`src/rtl/ps2_pkg.sv`:
```
// Shared PS/2 receiver definitions: prefix bytes, frame geometry, frame-state encoding.
// Latency: n/a (constants, types and a pure function only).
// Backpressure: n/a.
package ps2_pkg;

    // Prefix bytes folded into flags instead of being emitted
    localparam logic [7:0] PS2_EXT = 8'hE0;
    localparam logic [7:0] PS2_BRK = 8'hF0;

    // start + 8 data + parity + stop
    localparam int PS2_FRAME_LEN = 11;
    localparam int PS2_DATA_BITS = PS2_FRAME_LEN - 3;

    typedef enum logic [1:0] {
        IDLE   = 2'd0,
        DATA   = 2'd1,
        PARITY = 2'd2,
        STOP   = 2'd3
    } ps2_state_e;

    // Odd parity holds when data plus parity bit carry an odd number of ones
    function automatic logic ps2_parity_ok(input logic [7:0] dat, input logic par);
        return ^{dat, par};
    endfunction

endpackage

```
`src/rtl/ps2_filter.sv`:
```
// PS/2 line conditioning: 2-flop synchronisers, clock glitch filter, falling-edge detect.
// Latency: raw clock edge -> filtered clock in 2 + FILTER_LEN cycles, sample_en one cycle later.
// Backpressure: none; sample_en is a single-cycle strobe that cannot be stalled.
module ps2_filter #(
    parameter int FILTER_LEN = 8
) (
    input  logic clk,
    input  logic rst_n,
    input  logic ps2_clk_raw,
    input  logic ps2_dat_raw,
    output logic sample_en,
    output logic sample_data
);

    localparam int CW = $clog2(FILTER_LEN + 1);

    logic          kclk_meta_q, kclk_meta_d;
    logic          kclk_sync_q, kclk_sync_d;
    logic          kdat_meta_q, kdat_meta_d;
    logic          kdat_sync_q, kdat_sync_d;
    logic [CW-1:0] filt_cnt_q,  filt_cnt_d;
    logic          filt_clk_q,  filt_clk_d;
    logic          filt_dly_q,  filt_dly_d;

    // Synchronise, then only let the filtered clock follow a run of FILTER_LEN equal samples
    always_comb begin
        kclk_meta_d = ps2_clk_raw;
        kclk_sync_d = kclk_meta_q;
        kdat_meta_d = ps2_dat_raw;
        kdat_sync_d = kdat_meta_q;
        filt_cnt_d  = '0;
        filt_clk_d  = filt_clk_q;
        if (kclk_sync_q != filt_clk_q) begin
            if (filt_cnt_q == CW'(FILTER_LEN - 1)) begin
                filt_clk_d = kclk_sync_q;
            end else begin
                filt_cnt_d = filt_cnt_q + 1'b1;
            end
        end
        filt_dly_d = filt_clk_q;
    end

    // Lines idle high, so everything resets to 1 and reset release never looks like an edge
    always_ff @(posedge clk or negedge rst_n) begin
        if (!rst_n) begin
            kclk_meta_q <= 1'b1;
            kclk_sync_q <= 1'b1;
            kdat_meta_q <= 1'b1;
            kdat_sync_q <= 1'b1;
            filt_cnt_q  <= '0;
            filt_clk_q  <= 1'b1;
            filt_dly_q  <= 1'b1;
        end else begin
            kclk_meta_q <= kclk_meta_d;
            kclk_sync_q <= kclk_sync_d;
            kdat_meta_q <= kdat_meta_d;
            kdat_sync_q <= kdat_sync_d;
            filt_cnt_q  <= filt_cnt_d;
            filt_clk_q  <= filt_clk_d;
            filt_dly_q  <= filt_dly_d;
        end
    end

    // Falling edge of the filtered clock is the bit-sample point
    assign sample_en   = filt_dly_q & ~filt_clk_q;
    assign sample_data = kdat_sync_q;

endmodule

```
`src/rtl/ps2_scan_rx.sv`:
```
// PS/2 keyboard frame receiver folding E0/F0 prefixes into flags on each emitted scan code.
// Latency: code_valid / frame_err register 1 cycle after the stop-bit sample or timeout hit.
// Backpressure: none; downstream must accept every code_valid strobe as it occurs.
module ps2_scan_rx
    import ps2_pkg::*;
#(
    parameter int FILTER_LEN     = 8,
    parameter int TIMEOUT_CYCLES = 50000
) (
    input  logic       clk,
    input  logic       reset,
    input  logic       keyboardclk,
    input  logic       keyData,
    output logic [7:0] code,
    output logic       code_valid,
    output logic       code_break,
    output logic       code_ext,
    output logic       frame_err
);

    localparam int TW = $clog2(TIMEOUT_CYCLES + 1);

    logic sample_en;
    logic sample_data;

    ps2_filter #(
        .FILTER_LEN (FILTER_LEN)
    ) u_filter (
        .clk         (clk),
        .rst_n       (reset),
        .ps2_clk_raw (keyboardclk),
        .ps2_dat_raw (keyData),
        .sample_en   (sample_en),
        .sample_data (sample_data)
    );

    ps2_state_e    state_q, state_d;
    logic [2:0]    bit_cnt_q, bit_cnt_d;
    logic [7:0]    shift_q, shift_d;
    logic          par_ok_q, par_ok_d;
    logic [TW-1:0] to_cnt_q, to_cnt_d;
    logic          ext_pend_q, ext_pend_d;
    logic          brk_pend_q, brk_pend_d;
    logic [7:0]    code_q, code_d;
    logic          code_valid_q, code_valid_d;
    logic          code_break_q, code_break_d;
    logic          code_ext_q, code_ext_d;
    logic          frame_err_q, frame_err_d;

    logic          timeout_hit;
    logic          err_set;
    logic          byte_acc;

    // Timeout beats a coincident sample event: the edge is dropped along with the frame
    assign timeout_hit = (state_q != IDLE) && (to_cnt_q == TW'(TIMEOUT_CYCLES));

    // Frame state register
    always_ff @(posedge clk or negedge reset) begin
        if (!reset) begin
            state_q <= IDLE;
        end else begin
            state_q <= state_d;
        end
    end

    // Frame next-state: advance one bit per sample event
    always_comb begin
        state_d = state_q;
        if (timeout_hit) begin
            state_d = IDLE;
        end else if (sample_en) begin
            case (state_q)
                IDLE:    if (!sample_data) state_d = DATA;
                DATA:    if (bit_cnt_q == 3'(PS2_DATA_BITS - 1)) state_d = PARITY;
                PARITY:  state_d = STOP;
                STOP:    state_d = IDLE;
                default: state_d = IDLE;
            endcase
        end
    end

    // Frame outputs: shift register, parity, timeout counter, prefix folding and strobes
    always_comb begin
        bit_cnt_d    = bit_cnt_q;
        shift_d      = shift_q;
        par_ok_d     = par_ok_q;
        ext_pend_d   = ext_pend_q;
        brk_pend_d   = brk_pend_q;
        code_d       = code_q;
        code_break_d = code_break_q;
        code_ext_d   = code_ext_q;
        err_set      = 1'b0;
        byte_acc     = 1'b0;

        if (state_q == IDLE || timeout_hit || sample_en) begin
            to_cnt_d = '0;
        end else begin
            to_cnt_d = to_cnt_q + 1'b1;
        end

        if (timeout_hit) begin
            err_set = 1'b1;
        end else if (sample_en) begin
            case (state_q)
                IDLE: begin
                    if (sample_data) err_set = 1'b1;
                    else             bit_cnt_d = '0;
                end
                DATA: begin
                    shift_d   = {sample_data, shift_q[7:1]};
                    bit_cnt_d = bit_cnt_q + 3'd1;
                end
                PARITY: par_ok_d = ps2_parity_ok(shift_q, sample_data);
                STOP: begin
                    if (par_ok_q && sample_data) byte_acc = 1'b1;
                    else                         err_set  = 1'b1;
                end
                default: err_set = 1'b0;
            endcase
        end

        code_valid_d = 1'b0;
        frame_err_d  = err_set;
        if (err_set) begin
            // A broken frame must not tag whatever key comes next
            ext_pend_d = 1'b0;
            brk_pend_d = 1'b0;
        end else if (byte_acc) begin
            if (shift_q == PS2_EXT) begin
                ext_pend_d = 1'b1;
            end else if (shift_q == PS2_BRK) begin
                brk_pend_d = 1'b1;
            end else begin
                code_d       = shift_q;
                code_ext_d   = ext_pend_q;
                code_break_d = brk_pend_q;
                code_valid_d = 1'b1;
                ext_pend_d   = 1'b0;
                brk_pend_d   = 1'b0;
            end
        end
    end

    // Datapath and output registers
    always_ff @(posedge clk or negedge reset) begin
        if (!reset) begin
            bit_cnt_q    <= '0;
            shift_q      <= '0;
            par_ok_q     <= 1'b0;
            to_cnt_q     <= '0;
            ext_pend_q   <= 1'b0;
            brk_pend_q   <= 1'b0;
            code_q       <= 8'h00;
            code_valid_q <= 1'b0;
            code_break_q <= 1'b0;
            code_ext_q   <= 1'b0;
            frame_err_q  <= 1'b0;
        end else begin
            bit_cnt_q    <= bit_cnt_d;
            shift_q      <= shift_d;
            par_ok_q     <= par_ok_d;
            to_cnt_q     <= to_cnt_d;
            ext_pend_q   <= ext_pend_d;
            brk_pend_q   <= brk_pend_d;
            code_q       <= code_d;
            code_valid_q <= code_valid_d;
            code_break_q <= code_break_d;
            code_ext_q   <= code_ext_d;
            frame_err_q  <= frame_err_d;
        end
    end

    assign code       = code_q;
    assign code_valid = code_valid_q;
    assign code_break = code_break_q;
    assign code_ext   = code_ext_q;
    assign frame_err  = frame_err_q;

endmodule

```
`config.mk`:
```
export PLATFORM = asap7
export DESIGN_NAME = ps2_scan_rx
export DESIGN_NICKNAME = d
export VERILOG_FILES = /design/src/rtl/ps2_pkg.sv /design/src/rtl/ps2_filter.sv /design/src/rtl/ps2_scan_rx.sv
export SDC_FILE = /design/constraint.sdc
export NUM_CORES = 1
export LEC_CHECK = 0
export ABC_AREA = 0
export BUFFER_PORTS_ARGS = -buffer_cell BUFx3_ASAP7_75t_R
export CAP_MARGIN = 20
export CORE_MARGIN = 1.2
export CORE_UTILIZATION = 60
export CORNER = WC
export CTS_CLUSTER_SIZE = 30
export DETAILED_ROUTE_END_ITERATION = 7
export PLACE_DENSITY = 0.87
export SYNTH_ARGS = -nofsm -noshare
export SYNTH_HDL_FRONTEND = slang
export SYNTH_SLANG_ARGS = --single-unit
```
`constraint.sdc`:
```
# times in ps, capacitances in fF
create_clock -name clk -period 1190 [get_ports clk]
set_input_delay 119 -clock clk [delete_from_list [all_inputs] [get_ports clk]]
set_output_delay 119 -clock clk [all_outputs]
set_load 2 [all_outputs]
```
; Word level (Yosys, flattened, before mapping)
; Index checks and enable logic that the tools add are counted.
[totals]
in_bits = 4
wordCells = 91
output_inout_bits = 12
register_bits = 54
[op_classes]
eq_ne = 14
reduce_logical = 18
n_bitwise = 6
n_addsub = 3
muxes = 31
[op_table]
columns = op, count
row1 = 1-bit 2-to-1 mux, 20
row2 = "16-bit by 1-bit adder with 16-bit output, second input constant", 1
row3 = "16-bit == test, second input constant", 1
row4 = "8-bit == test, second input constant", 2
row5 = 16-bit 2-to-1 mux, 1
row6 = "3-bit inequality test, second input constant", 3
row7 = 3-bit AND reduction, 3
row8 = 9-bit parity, 1
row9 = 2-bit 2-to-1 mux, 4
row10 = 4-bit 2-to-1 mux, 2
row11 = 2-bit one-hot mux with 4 select lines, 1
row12 = 4-bit AND reduction, 2
row13 = 2-bit nonzero test, 4
row14 = 3-bit one-hot mux with 2 select lines, 1
row15 = 2-bit AND reduction, 3
row16 = 1-bit NOT, 5
row17 = "4-bit by 1-bit adder with 4-bit output, second input constant", 1
row18 = "2-bit == test, second input constant", 2
row19 = "4-bit by 3-bit == test with 1-bit output, second input constant", 1
row20 = "2-bit inequality test, second input constant", 2
row21 = "3-bit by 1-bit adder with 3-bit output, second input constant", 1
row22 = "3-bit == test, second input constant", 1
row23 = 3-bit 2-to-1 mux, 1
row24 = "2-bit by 1-bit == test with 1-bit output, second input constant", 1
row25 = 6 further kinds, 8

; Logic depth before layout (Yosys ltp)
; Gate-level depths: netlist of the first run.
[logic_depth]
ltp_word = 7
depth_mapped = 7
ltp_nobuf = 6

; By module
; A second synthesis of the first run with hierarchy kept.
[unflattened]
cells_unflattened = 262
hier_area_um2 = 39.424
[by_module_without_submodules]
columns = module, n_inst, area_per_inst_um2, cells_each, seq_area_each_um2
row1 = ps2_scan_rx, 1, 34.103, 234, 16.680
row2 = ps2_filter, 1, 5.322, 28, 3.791

; Least setup slack after synthesis of the first run
; Ideal clock, no wire load.
[synth_timing]
path_type = register to register
from = register to_cnt_q[1]
to = register to_cnt_q[15]
setup_slack_ps = 679.6
setup_time_ps = 35.3
path_stages_with_launch = 7
arrival_time_ps = 475.1
period_less_slack_ps = 510.4
required_time_ps = 1154.7
path_buffers = 0
cell_sequence = DFFASRHQNx1 -> OR5x2 -> OR5x2 -> OR3x1 -> OR2x2 -> OAI21x1 -> AND3x2
[synth_between]
elab_chain_len = 5
word_cells_on_any_way = 6
classes_between = add/sub: 1 / eq/ne: 1 / mux: 1 / reduce/logical: 3
[synth_lines]
columns = item, line_no
row1 = "start, declared", ps2_scan_rx.sv:41  ; logic [TW-1:0] to_cnt_q, to_cnt_d;
row2 = "start signal, assigned", ps2_scan_rx.sv:162  ; to_cnt_q <= to_cnt_d;
row3 = branches (longest 4 deep; another with 16-bit by 1-bit adder with 16-bit output), n/a
row4 = 16-bit 2-to-1 mux (*), ps2_scan_rx.sv:95  ; if (state_q == IDLE || timeout_hit || sample_en) begin
row5 = net to_cnt_d[15], ps2_scan_rx.sv:41
; Mark *: on every way through the listed nets, which the timed path passes.
; A chain may end at the register's enable or synchronous reset.

; Worst setup path in the final report of the first run
[layout_timing]
from = register to_cnt_q[0]
to = register brk_pend_q
[layout_between]
elab_chain_len = 5
word_cells_on_any_way = 8
classes_between = eq/ne: 2 / mux: 3 / reduce/logical: 3
[layout_lines]
columns = item, line_no
row1 = 16-bit == test (*), ps2_scan_rx.sv:55  ; assign timeout_hit = (state_q != IDLE) && (to_cnt_q == TW'(TIMEOUT_CYCLES));
row2 = 1-bit logical AND (*), ps2_scan_rx.sv:55
row3 = 1-bit 2-to-1 mux, ps2_scan_rx.sv:101  ; if (timeout_hit) begin
row4 = 2-bit inequality test (no source line) / 2-bit nonzero test (equally long branches), n/a
row5 = 2-bit AND reduction (no source line), n/a
row6 = "end signal, assigned", ps2_scan_rx.sv:164  ; brk_pend_q <= brk_pend_d;
row7 = "end, declared", ps2_scan_rx.sv:43  ; logic brk_pend_q, brk_pend_d;
; Every way passes the cells marked *; elsewhere a longest branch is shown, timed or not.

==> impl_metrics.json, run 1 <==
{
  "status": "finished, final reports clean",
  "total_power_mw": 0.125,
  "areaGrowthSynthToFinish_pct": 13.2,
  "slew_headroom": 0.207,
  "drtAntennaViolNets": 0,
  "fin_crit_ps": 557,
  "peakVddDrop_v": 0.000877,
  "top_layer": "M5",
  "worstSetupStartpoint": "to_cnt_q[0]",
  "crit_required_ps": 1253,
  "grt_use_total": 0.0683,
  "cts_hold_buffers": 0,
  "grt_pass1_wl_um": 993,
  "ys_ff_latch": 54,
  "die_h_um": 10.4,
  "worst_clock_skew_ps": 10.9,
  "synth_cell_types": 30,
  "avgRoutedWirePerCell_um": 1.57,
  "rr_startpoint": "to_cnt_q[0]",
  "p_leak_nw": 419,
  "cts_buffers": 5,
  "drt-total-wl_um": 586,
  "end_kind": "register",
  "cts_tree": "done",
  "ctsRootBufferMaster": "BUFx2",
  "cts-htree-levels": 2,
  "diodes": 0,
  "cp-start-kind": "register",
  "start_util": 0.622,
  "grt_pass1_vias": 2211,
  "drc": 0,
  "fp.dieW_um": 10.4,
  "drtIter0Drc": 42,
  "synth_area_leaders": "DFFASRHQNx1 (53%), AND3x1 (7.2%), AOI21x1 (6.0%)",
  "rows": 29,
  "path_max_fanout": 16,
  "core_area_um2": 62.2,
  "gr-total-overflow": 0,
  "p_per_area_nw_per_um2": 2860,
  "clockBufferDepth": 2,
  "hold_viol": 0,
  "hold_class": "input pin to register",
  "setup_viol": 0,
  "vias": 2424,
  "cts_sinks": 54,
  "die-area_um2": 109,
  "crit_top_cell": "OR4x1",
  "cts_resized": 0,
  "cts_setup_buffers": 0,
  "path_cells": "INVx1 -> OR4x1 -> OR4x1 -> OA21x2 -> NAND3x1 -> OA211x2",
  "fmax_mhz": 1790,
  "hp-start": "keyData",
  "io_pins": 16,
  "drtPass1Iterations": 3,
  "syn_area_um2": 38.7,
  "cap_violations": 0,
  "fin_tns_setup_ps": 0,
  "yosys.area.top_type_share": 0.530,
  "holdWs_ps": 16.5,
  "clk_pin_slew_ps": 68,
  "drive_above_1_share": 0.203,
  "slowest_stage": "DFFASRHQNx1",
  "yosysSeqAreaShare": 0.530,
  "tightest_slew_ps": 254,
  "yosysTopAreaCell": "DFFASRHQNx1",
  "syn_avg_cell_area_um2": 0.155,
  "viasPerCell": 6.50,
  "hpwl_um": 430,
  "grt_max_degree": 55,
  "nNetsFinal": 319,
  "rsz0062_at_grt": "no",
  "ys_warn_count": 1,
  "wl_m2_um": 212,
  "io_buffer_count": 15,
  "dr_wl_m3_um": 326,
  "crit_type": "register to register",
  "clk_latency_ps": 88,
  "route.m4.wl_um": 38,
  "place_congestion": 0.518,
  "synth_cells": 250,
  "finalCritPeriodShare": 0.468,
  "crit_arrival_ps": 620,
  "slew_viol_final": 0,
  "cp_slowest_stage_delay_ps": 129
}
==> flip-flops by register name, indices dropped and copies added (netlist names), 2 cells and up <==
| register | cells |
|---|---|
| to_cnt_q | 16 |
| bit_cnt_q | 3 |
| code | 8 |
| state_q | 2 |
| u_filter.filt_cnt_q | 4 |
| shift_q | 8 |
==> worst max-delay path, delay by kind of cell (launching register included) <==
kind	cells	cell delay, ps
AO/OA/AOI/OAI	2	144
buffers and inverters	1	25
AND/OR/NAND/NOR	3	235
flip-flops	1	129
==> routing by layer <==
metal | global-route usage | vias to the layer above
M7 | 0 | -
M6 | 0 | 0
M5 | 0.0160 | 0
M4 | 0.0195 | 13
M3 | 0.148 | 117
M2 | 0.148 | 1382
M1 | - | 912
==> final timing paths <==
path / end / slack [ps] / cells past startpoint
setup / recovery: brk_pend_q / 633 / 6
hold / removal: u_filter.kdat_meta_q / 16 / 1
setup reg to reg: brk_pend_q / 633 / 6
hold reg to reg: u_filter.sample_data / 66 / 1
max in group asynchronous: u_filter.kclk_meta_q / 1003 / 1
min in group asynchronous: frame_err / 60 / 1
==> placed cells by master, fill, tap and decap left out, drive strengths merged, types with 11 or more instances in the layout <==
master | netlist | layout
AND3 | 33 | 33
TIEHI | 1 | 54
AND2 | 11 | 11
INV | 31 | 32
BUF | 10 | 21
NAND2 | 19 | 19
OR3 | 12 | 12
AND4 | 12 | 12
AOI21 | 20 | 20
DFFASRHQN | 54 | 54
==> through the flow <==
| stage | std cells | cell area [µm²] | setup WS [ps] | utilization |
|---|---|---|---|---|
| 2_1_floorplan | 303 | 41.0 | 680 | - |
| 3_3_place_gp | 366 | 43.2 | 653 | 0.696 |
| 3_5_place_dp | 366 | 43.2 | 643 | 0.696 |
| 4_1_cts | 373 | 43.8 | 635 | 0.704 |
| 5_1_grt | 373 | 43.8 | 612 | 0.704 |
| 6_report | 373 | 43.8 | 633 | 0.704 |
==> final cells by class <==
| class | instances | area [µm²] |
|---|---|---|
| sequential | 54 | 20.5 |
| fill | 312 | 18.4 |
| multi-input combinational | 154 | 16.1 |
| tie | 54 | 2.36 |
| tap | 58 | 1.69 |
| inverter | 31 | 1.36 |
| timing repair buffer | 15 | 1.31 |
| clock buffer | 6 | 0.437 |
| clock inverter | 1 | 0.0875 |
==> kinds of logic (layout without fill, tap and decap cells) <==
family,Yosys count,after routing,share of synthesized area
XOR/XNOR,12,12,0.0502
flip-flops,54,54,0.530
AO/OA/AOI/OAI,37,37,0.113
buffers and inverters,41,53,0.0539
AND/OR/NAND/NOR,105,105,0.252
other,1,54,0.00113
==> synthesized netlist by cell type, drive strengths merged <==
| cell type | number |
|---|---|
| XOR2 | 5 |
| INV | 31 |
| AO22 | 1 |
| OAI21 | 4 |
| DFFASRHQN | 54 |
| TIEHI | 1 |
| NAND3 | 2 |
| OR2 | 7 |
| AND2 | 11 |
| AO21 | 2 |
| OA31 | 1 |
| BUF | 10 |
| OR4 | 3 |
| OA21 | 3 |
| NAND2 | 19 |
| AND3 | 33 |
| OA211 | 4 |
| XNOR2 | 7 |
| OR3 | 12 |
| NOR2 | 3 |
| AND4 | 12 |
| AOI21 | 20 |
| AO32 | 1 |
| OR5 | 3 |
| OA22 | 1 |
==> where the power goes <==
part | switching, mW | total (mW) | internal (mW)
sequential | 0.0129 | 0.0561 | 0.0430
combinational | 0.0230 | 0.0522 | 0.0288
clock | 0.0125 | 0.0169 | 0.00440
Power figures use the tool's default switching activity.
==> run 2, diff against run 1 <==
--- a/config.mk
+++ b/config.mk
@@ -9,11 +9,11 @@
 export BUFFER_PORTS_ARGS = -buffer_cell BUFx3_ASAP7_75t_R
 export CAP_MARGIN = 20
 export CORE_MARGIN = 1.2
-export CORE_UTILIZATION = 60
+export CORE_UTILIZATION = 55
 export CORNER = WC
 export CTS_CLUSTER_SIZE = 30
 export DETAILED_ROUTE_END_ITERATION = 7
-export PLACE_DENSITY = 0.87
+export PLACE_DENSITY = 0.85
 export SYNTH_ARGS = -nofsm -noshare
 export SYNTH_HDL_FRONTEND = slang
 export SYNTH_SLANG_ARGS = --single-unit
==> constraint.sdc (replaced) <==
# times in ps, capacitances in fF
create_clock -name clk -period 450 [get_ports clk]
set_input_delay 45 -clock clk [delete_from_list [all_inputs] [get_ports clk]]
set_output_delay 45 -clock clk [all_outputs]
set_load 2 [all_outputs]
==> impl_metrics.json, run 2 (synthesis results as in run 1) <==
{
  "use_m2": 0.137,
  "path_max_fanout": 4,
  "fin_crit_ps": 474,
  "diodes": 0,
  "holdWs_ps": 9.07,
  "crit_arrival_ps": 536,
  "finalNonFillerCells": 422,
  "clk_latency_ps": 88,
  "slew_headroom": 0.526,
  "fp.dieW_um": 10.8,
  "cp_slowest_stage_delay_ps": 110,
  "nNetsFinal": 365,
  "grt_util_m3": 0.153,
  "core_area_um2": 67.4,
  "switching_share": 0.377,
  "vias": 2595,
  "die_h_um": 10.8,
  "final_util": 0.712,
  "worst_clock_skew_ps": 11.8,
  "areaGrowthSynthToFinish_pct": 24.1,
  "worst_slack_ps": -24.4,
  "r2r_slack_ps": -24,
  "setup_viol": 6,
  "r2r_end": "to_cnt_q[15]",
  "pre_cts_ws_ps": -8.15,
  "reg2regPathDepth": 6,
  "finalCritPeriodShare": 1.05,
  "rsz0062_at_grt": "yes",
  "largest_reg_flops": 16,
  "io_pins": 16,
  "path_cells": "OR5x2 -> OR5x2 -> OR3x1 -> OR2x2 -> OAI21x1 -> AND3x2",
  "p_seq_frac": 0.387,
  "switchingPower_mw": 0.135,
  "fmax_mhz": 2110,
  "crit_required_ps": 512,
  "slew_viol_final": 0,
  "layout_common_cells": "DFFASRHQNx1 (54), TIEHIx1 (54), BUFx2 (40), AND3x1 (32), INVx1 (30)",
  "status": "finished with violations",
  "rows": 30,
  "place_congestion": 0.541,
  "cap_violations": 0,
  "clkPwrFrac": 0.130,
  "drtIter0Drc": 54,
  "hpwl_um": 452,
  "hold_class": "input pin to async pin",
  "slowest_stage": "DFFASRHQNx1",
  "clockBufferDepth": 2,
  "violations": "negative setup slack",
  "grt_pass1_wl_um": 1010,
  "peakVddDrop_v": 0.00328,
  "drt-total-wl_um": 609,
  "hold_viol": 0,
  "internal-power_mw": 0.223,
  "io_buffer_count": 15,
  "rr_startpoint": "to_cnt_q[3]",
  "crit_top_cell": "OR5x2",
  "avgRoutedWirePerCell_um": 1.44,
  "m4_usage": 0.0220,
  "grt-busiest-layer": "M3",
  "gr-total-overflow": 0,
  "drtPass1Iterations": 2,
  "viasPerCell": 6.15,
  "tightest_slew_ps": 152,
  "drtAntennaViolNets": 0,
  "end_kind": "register",
  "ctsRootBufferMaster": "BUFx2",
  "cts_buffers": 5,
  "cts-htree-levels": 2,
  "total_power_mw": 0.358,
  "grt_use_total": 0.0671,
  "drive_above_1_share": 0.312,
  "cp-start-kind": "register",
  "die-area_um2": 116,
  "drc": 0,
  "max_flop_register": "to_cnt_q",
  "grt_pass1_vias": 2361,
  "p_leak_nw": 498,
  "power_frac_comb": 0.483,
  "cts_tree": "done",
  "p_per_area_nw_per_um2": 7470,
  "cts_sinks": 54,
  "grt_max_degree": 32,
  "start_util": 0.574,
  "crit_type": "register to register",
  "placed_cells": 398,
  "clk_pin_slew_ps": 75
}
-- run 2: cell types whose count changed in the layout (fill, tap and decap cells not counted) --
cell,change
OA31x2,+1
BUFx2,+34
INVx2,+1
NAND2x2,+1
INVx3,+1
BUFx4f,+1
INVx1,-1
NAND2x1,-1
BUFx6f,+5
BUFx3,+5
-- run 2: area by class of cell --
type,count,area [µm²]
Sequential cell,54,20.5
Fill cell,352,19.4
Multi-Input combinational cell,155,16.3
Timing Repair Buffer,60,5.07
Tie cell,54,2.36
Tap cell,60,1.75
Inverter,31,1.37
Clock buffer,6,0.437
Clock inverter,2,0.160
-- run 2: worst max-delay path by stage --
stage | cells after the start | startpoint | slack (ps) | endpoint
floorplan | 6 | to_cnt_q[1] | -56 | to_cnt_q[15]
global placement | 6 | to_cnt_q[4] | -4 | to_cnt_q[15]
detailed placement | 6 | to_cnt_q[3] | -8 | to_cnt_q[15]
CTS | 6 | to_cnt_q[3] | -19 | to_cnt_q[15]
global route | 6 | to_cnt_q[3] | -29 | to_cnt_q[15]
finish | 6 | to_cnt_q[3] | -24 | to_cnt_q[15]
-- run 2: worst max-delay path, delay by kind of cell (launching register included) --
family,cells,cell delay [ps]
compound gates,1,20
flops,1,110
simple gates,5,319
-- run 2: metrics by stage --
step | area [µm²] | TNS, ps
2_1_floorplan | 41.0 | -110
3_3_place_gp | 45.7 | -4.01
3_5_place_dp | 45.7 | -12.0
4_1_cts | 47.4 | -46.8
5_1_grt | 48.0 | -152
6_report | 48.0 | -71.2
-- run 2: metal layers --
layer  wire [µm]  up-vias  share of wire
M7             0        -              0
M6             0        0              0
M5             5        0         0.0082
M4            63        6           0.10
M3           334      125           0.55
M2           205     1455           0.34
M1             -     1009              -
-- run 2: power groups by stage --
| stage | combinational, mW | clock, mW | sequential [mW] |
|---|---|---|---|
| after floorplan | 0.131 | 0 | 0.141 |
| after global placement | 0.161 | 0 | 0.141 |
| after detailed placement | 0.162 | 0 | 0.141 |
| after CTS | 0.168 | 0.0463 | 0.139 |
| after global routing | 0.181 | 0.0498 | 0.141 |
| final | 0.173 | 0.0465 | 0.139 |
-- run 2: repair_timing --
item / 4_1_cts / 5_1_grt
resized for setup: 0 / 11
setup endpoints to repair: 25 / 12
endpoints found under the hold margin: 34 / 0
pin swaps: 3 / 3
setup buffers: 3 / 2
hold buffers: 9 / 0
gates cloned: 1 / 1
